$ cat src/rtl/mem_pkg.sv
// Shared definitions for the memory responder: widths, depth, FSM states.
// Imported by mem_array and mem_responder.
package mem_pkg;
  localparam int ADDR_W = 8;
  localparam int DATA_W = 16;
  localparam int DEPTH  = 256;

  typedef enum logic [1:0] {
    IDLE,
    WAIT,
    ACCESS,
    RESP
  } state_t;
endpackage

$ cat src/rtl/mem_array.sv
// Synchronous single-port 256x16 word store, registered read data.
// Ports: clk, we, addr, wdata in; rdata out. Contents have no reset.
module mem_array
  import mem_pkg::*;
(
  input  logic              clk,
  input  logic              we,
  input  logic [ADDR_W-1:0] addr,
  input  logic [DATA_W-1:0] wdata,
  output logic [DATA_W-1:0] rdata
);

  logic [DATA_W-1:0] mem [DEPTH];

  always_ff @(posedge clk) begin
    if (we) mem[addr] <= wdata;
    rdata <= mem[addr];
  end

endmodule

$ cat src/rtl/mem_responder.sv
// Request/response front end for a 256x16 memory with optional waits.
// Ports: clk, rst (async high), req_* handshake in, rsp_* handshake out.
// Macro MEM_WAIT_STATES_EN compiles in the WAIT state and its counter.
module mem_responder
  import mem_pkg::*;
#(
  parameter int WAIT_CYCLES = 2
) (
  input  logic              clk,
  input  logic              rst,
  input  logic              req_valid,
  output logic              req_ready,
  input  logic              req_we,
  input  logic [ADDR_W-1:0] req_addr,
  input  logic [DATA_W-1:0] req_wdata,
  output logic              rsp_valid,
  input  logic              rsp_ready,
  output logic [DATA_W-1:0] rsp_rdata,
  output logic              rsp_we
);

  state_t state;
  state_t next;

  logic              we_q;
  logic [ADDR_W-1:0] addr_q;
  logic [DATA_W-1:0] wdata_q;
  logic              mem_we;
  logic [DATA_W-1:0] mem_rdata;
  logic              accept;

  assign accept = (state == IDLE) && req_valid;

`ifdef MEM_WAIT_STATES_EN
  localparam bit USE_WAIT = (WAIT_CYCLES > 0);

  logic [3:0] cnt;

  always_ff @(posedge clk or posedge rst) begin
    if (rst) begin
      cnt <= 4'd0;
    end else if (accept) begin
      cnt <= USE_WAIT ? 4'(WAIT_CYCLES - 1) : 4'd0;
    end else if (state == WAIT && cnt != 4'd0) begin
      cnt <= cnt - 4'd1;
    end
  end
`else
  localparam bit USE_WAIT = 1'b0;
`endif

  always_ff @(posedge clk or posedge rst) begin
    if (rst) state <= IDLE;
    else     state <= next;
  end

  always_comb begin
    next = state;
    unique case (state)
      IDLE:   if (req_valid) next = USE_WAIT ? WAIT : ACCESS;
`ifdef MEM_WAIT_STATES_EN
      WAIT:   if (cnt == 4'd0) next = ACCESS;
`endif
      ACCESS: next = RESP;
      RESP:   if (rsp_ready) next = IDLE;
      default: next = IDLE;
    endcase
  end

  always_comb begin
    req_ready = 1'b0;
    rsp_valid = 1'b0;
    mem_we    = 1'b0;
    unique case (state)
      IDLE:   req_ready = 1'b1;
      ACCESS: mem_we    = we_q;
      RESP:   rsp_valid = 1'b1;
      default: ;
    endcase
    // Array output is the word read at the ACCESS edge; addr_q is
    // frozen through RESP so it keeps re-reading the same word.
    rsp_rdata = '0;
    if (rsp_valid) rsp_rdata = we_q ? wdata_q : mem_rdata;
    rsp_we = rsp_valid & we_q;
  end

  always_ff @(posedge clk or posedge rst) begin
    if (rst) begin
      we_q    <= 1'b0;
      addr_q  <= '0;
      wdata_q <= '0;
    end else if (accept) begin
      we_q    <= req_we;
      addr_q  <= req_addr;
      wdata_q <= req_wdata;
    end
  end

  mem_array u_array (
    .clk   (clk),
    .we    (mem_we),
    .addr  (addr_q),
    .wdata (wdata_q),
    .rdata (mem_rdata)
  );

endmodule
$ cat config.mk
export PLATFORM = asap7
export DESIGN_NAME = mem_responder
export DESIGN_NICKNAME = d
export VERILOG_FILES = /design/src/rtl/mem_pkg.sv /design/src/rtl/mem_array.sv /design/src/rtl/mem_responder.sv
export SDC_FILE = /design/constraint.sdc
export NUM_CORES = 2
export LEC_CHECK = 0
export BUFFER_PORTS_ARGS = -buffer_cell BUFx4_ASAP7_75t_R
export CORE_UTILIZATION = 55
export CORNER = TC
export DETAILED_ROUTE_END_ITERATION = 7
export PLACE_DENSITY = 0.82
export SYNTH_ARGS = -nofsm -noshare
export SYNTH_HDL_FRONTEND = slang
export SYNTH_SLANG_ARGS = --single-unit
$ cat constraint.sdc
# times in ps, capacitances in fF
create_clock -name clk -period 450 [get_ports clk]
set_input_delay 0 -clock clk [delete_from_list [all_inputs] [get_ports clk]]
set_output_delay 0 -clock clk [all_outputs]
set_load 10 [all_outputs]
# Word-level counts from Yosys, hierarchy flattened
# Memory sizes are Yosys's and may differ from the RTL's. A register that Yosys moved wholly into a read port is not among the register bits.
# Cells that the tools add are included.
word_totals:
  reg_bits: 27
  ramBits: 4096
  out_inout_bits: 19
  elab_cells: 23
  mem_count: 1
mem_list:
  columns: ["name", "words", "word_bits", "read_ports", "rd_clocked_by_memory_dff", "write_ports", "line_no", "rtl"]
  rows:
  - ["u_array.mem", 256, 16, 1, 1, 1, "mem_array.sv:13", "logic [DATA_W-1:0] mem [DEPTH];"]
op_classes:
  eq_ne: 4
  n_mux: 10
  bitwise_logic: 1
  n_reduce_logical: 3
op_table:
  columns: ["operator", "n"]
  rows:
  - ["$mux 16", 2]
  - ["$pmux 2 s3", 1]
  - ["$mux 1", 5]
  - ["$eq 2x2->1 const B", 2]
  - ["$mux 2", 2]
  - ["$ne 2x2->1 const B", 2]
  - ["$logic_not 2->1", 1]
  - ["$reduce_and 2->1", 1]
  - ["$and 1x1->1", 1]
  - ["$logic_and 1x1->1", 1]

# Longest topological paths before layout
depth:
  word_depth: 4
  ltp_mapped: 12
  ltp_nobuf: 7

# By module
# A second synthesis with hierarchy kept.
unflattened:
  cells_unflattened: 21934
  hier_area_um2: 2749.380
by_module_without_submodules:
  columns: ["mod", "n_inst", "cells_per_inst", "area_each_um2"]
  rows:
  - ["mem_array", 1, 21777, 2727.612]
  - ["mem_responder", 1, 157, 21.768]

# Least setup slack after synthesis
# OpenSTA, ideal clock, no wires.
synth_timing:
  path_kind: "register to register"
  start: "reg state[0]"
  end: "mem u_array.mem[222][10]"
  setup_time_ps: 18.0
  t_arrival_ps: 346.6
  required_time_ps: 432.0
  slack_ps: 85.4
  path_stages_with_launch: 10
  n_path_buf: 3
  cell_sequence: "DFFASRHQNx1 INVx1 OR3x1 OR3x1 BUFx3 BUFx6f OR3x1 BUFx3 NAND2x1 OA21x2"
synth_via:
  elab_chain_len: 4
synth_rtl:
  columns: ["item", "line_no", "rtl"]
  rows:
  - ["start, declared", "mem_responder.sv:22", "state_t state;"]
  - ["start signal, assigned", "mem_responder.sv:54", "else state <= next;"]
  - ["$eq 2x2->1", "mem_responder.sv:74", "unique case (state)"]
  - ["$mux 1", "mem_responder.sv:74", null]
  - ["$mux 1", "mem_array.sv:16", "if (we) mem[addr] <= wdata;"]
  - ["$mux 1 (implied by the code)", "mem_array.sv:16", null]
  - ["end, declared", "mem_array.sv:13", null]
# No other way between the ends.

==> results.json <==
{
  "synthArstFlopShare_pct": 0.652,
  "cts_max_path_buffers": 4,
  "clk_latency_ps": 143,
  "clkSinkCount": 4139,
  "avgSynthCellArea_um2": 0.128,
  "final_max_slew_viol_count": 0,
  "place.gp.congestion": 0.598,
  "rr_worst_depth": 10,
  "grt_use_total_pct": 14.5,
  "grt_pass1_wl_um": 99300,
  "crit_arrival_ps": 655,
  "clock.fmax_mhz": 1890,
  "route.detailed.drc": 0,
  "viasPerCell": 8.83,
  "violations": "negative setup slack",
  "fin_crit_ps": 528,
  "route.m4.wl_um": 11200,
  "hold_path.class": "in2reg",
  "drt_iter0_markers": 5825,
  "dp.cells": 21648,
  "fin_cells": 22344,
  "wl_m3_um": 33300,
  "synth_flop_cell": "DFFHQNx1",
  "portBuffers": 47,
  "worst_pin_slew_ps": 274,
  "slowest_delay_ps": 87,
  "wl_per_cell_um": 3.10,
  "initial_utilization_pct": 55.2,
  "slew_headroom_pct": 14.4,
  "power_leakage_uw": 3.08,
  "netlist_area_mm2": 0.00281,
  "dp_hpwl_um": 42400,
  "grt_max_degree": 146,
  "setup.worst_path.start_class": "flip-flop",
  "crit_top_cell": "OA211x2",
  "final-hold-violation-count": 0,
  "synth_commonest_cells": "NAND2x1 (5862), OA21x2 (4121), DFFHQNx1 (4112)",
  "yosysWarnings": 1,
  "highest_layer": "M7",
  "status": "finished with violations",
  "finalClockSkew_ps": 23.1,
  "drt-total-wl_um": 69200,
  "crit_family": "compound AO/OA/AOI/OAI gates",
  "synth_largest_area_cell": "DFFHQNx1",
  "synth_top_cell_area_share_pct": 42.6,
  "drt-m2-wl_um": 22800,
  "ys_types": 27,
  "drv_cap": 0,
  "layout.nets": 21406,
  "num-fill-cells": 22950,
  "holdPathStages": 10,
  "fin_setup_tns_ps": -1009,
  "drt-pass1-iter-count": 6,
  "grt_pass1_vias": 167274,
  "powerDensity_mw_per_mm2": 14400,
  "cp.depth": 10,
  "cts_buffers": 215,
  "syn2layout_area_growth_pct": 4.60,
  "synth.top_cells.by_area": "DFFHQNx1 (43%), NAND2x1 (18%), OA21x2 (15%)",
  "syn_inst": 21944,
  "die_w_um": 73.5,
  "rsz0062_at_grt": "true",
  "critical_path.cell_chain": "BUFx6f -> BUFx10 -> BUFx3 -> BUFx24 -> OA211x2 -> OA33x2 -> AO21x1 -> AND4x1 -> OA22x2 -> OA211x2",
  "finalCritPeriodShare_pct": 117,
  "synth_most_common_cell": "NAND2x1",
  "worstPathMaxFanout": 76,
  "die_h_um": 73.5,
  "cts_max_level": 4,
  "dieArea_mm2": 0.00541,
  "top_level_ports": 48,
  "setup_slack_ps": -78.0,
  "antenna_left": 0,
  "core_mm2": 0.00510,
  "path_buf_inv": 4,
  "drive_gt1_share_pct": 40.0,
  "worstSetupEndpointType": "flip-flop",
  "rows": 264,
  "num_vias": 197309,
  "setup_viol": 21,
  "synth-seq-cells": 4139,
  "clk_pin_slew_ps": 17,
  "cts-root-buf": "BUFx16f",
  "antennaDiodeCount": 0,
  "overflow": 0,
  "slowest_stage": "OA211x2",
  "path_class": "reg2reg",
  "worstPathRequired_ps": 577,
  "ys_seq_area_share_pct": 43.0,
  "ir_worst_vdd_mv": 9.44,
  "cts_tree": "built"
}
## cell type report
cell class              count  area (µm²)  share of cell area (%)
repair buffers           1340         155                    5.26
inverters                2077        91.9                    3.12
clock inverters            45        6.77                   0.230
flip-flops and latches   4139        1210                    41.1
multi-input cells       13575        1340                    45.6
clock buffers             345         114                    3.86
well taps                 794        23.2                   0.787
repair inverters            2       0.146                 0.00495
tie cells                  27        1.18                  0.0401
## final timing paths
path                                            from                   end  slack (ps)
worst max-delay path                       addr_q[0]      u_array.rdata[8]         -78
worst min-delay path                   req_wdata[10]           wdata_q[10]          34
worst max register to register             addr_q[0]      u_array.rdata[8]         -78
worst min register to register  u_array.mem[147][10]  u_array.mem[147][10]          65
max in group asynchronous                        rst            wdata_q[0]         312
min in group asynchronous                        rst             addr_q[4]          46
## worst reg2reg max path: stages (launching register included)
cell and delay [ps]:
DFFASRHQNx1 73, BUFx6f 31, BUFx10 27, BUFx3 25, BUFx24 32, OA211x2 143
OA33x2 45, AO21x1 36, AND4x1 24, OA22x2 32, OA211x2 45
## cell usage in the layout, fill, tap and decap left out, types with 25 or more instances in the layout
| master | n |
|---|---|
| BUFx10 | 89 |
| BUFx3 | 529 |
| BUFx6f | 387 |
| OA33x2 | 512 |
| OR3x1 | 353 |
| OA211x2 | 2080 |
| BUFx16f | 25 |
| AO21x1 | 432 |
| OR2x2 | 27 |
| DFFHQNx1 | 4112 |
| AND2x2 | 39 |
| NAND2x1 | 5840 |
| INVx1 | 2060 |
| DFFASRHQNx1 | 27 |
| BUFx24 | 217 |
| BUFx4 | 47 |
| AND4x1 | 46 |
| BUFx4f | 68 |
| NOR2x1 | 32 |
| BUFx12f | 42 |
| TIEHIx1 | 27 |
| OA21x2 | 4121 |
| BUFx2 | 276 |
## power by group
part	leakage [µW]	internal (µW)	switching (µW)
Clock	0.187	5640	3940
Combinational	2.00	7900	9700
Sequential	0.887	14200	902
## metal layers
| metal | GRT usage, % | vias to the layer above |
|---|---|---|
| M7 | 0 | - |
| M6 | 0.0864 | 4 |
| M5 | 2.45 | 39 |
| M4 | 4.10 | 1096 |
| M3 | 29.5 | 15755 |
| M2 | 34.5 | 108503 |
| M1 | - | 71912 |
## registers in the layout, summed over array words and instances, names as in the netlist
| name | flops |
|---|---|
| u_array.rdata | 16 |
| u_array.mem | 4096 |
| wdata_q | 16 |
| addr_q | 8 |
| we_q | 1 |
| state | 2 |
## kinds of logic after synthesis
group                  synth area share (%)
AO/OA/AOI/OAI                          27.7
other                               0.00155
buffers and inverters                  9.40
flip-flops                             43.0
AND/OR/NAND/NOR                        19.9
## repair_timing
| action | in CTS | in global routing |
|---|---|---|
| endpoints found under the hold margin | 54 | 0 |
| setup buffers | 6 | 33 |
| hold buffers | 246 | 0 |
| resized for setup | 51 | 181 |
| setup endpoints to repair | 35 | 466 |
| gates cloned | 4 | 16 |
| pin swaps | 17 | 75 |
## per-stage QoR
step / util, % / hold slack, ps / cell area, µm² / setup slack, ps / total power (µW)
after floorplan: - / -1.85 / 2820 / 85.4 / 29300
after global placement: 54.7 / 20.4 / 2790 / -6.81 / 32100
after detailed placement: 54.7 / 20.9 / 2790 / -8.15 / 32200
after CTS: 57.5 / 1.18 / 2930 / -10.6 / 41600
after global routing: 57.8 / 21.5 / 2940 / -31.1 / 43000
final: 57.8 / 34.4 / 2940 / -78.0 / 42300
(Power assumes the default switching activity.)
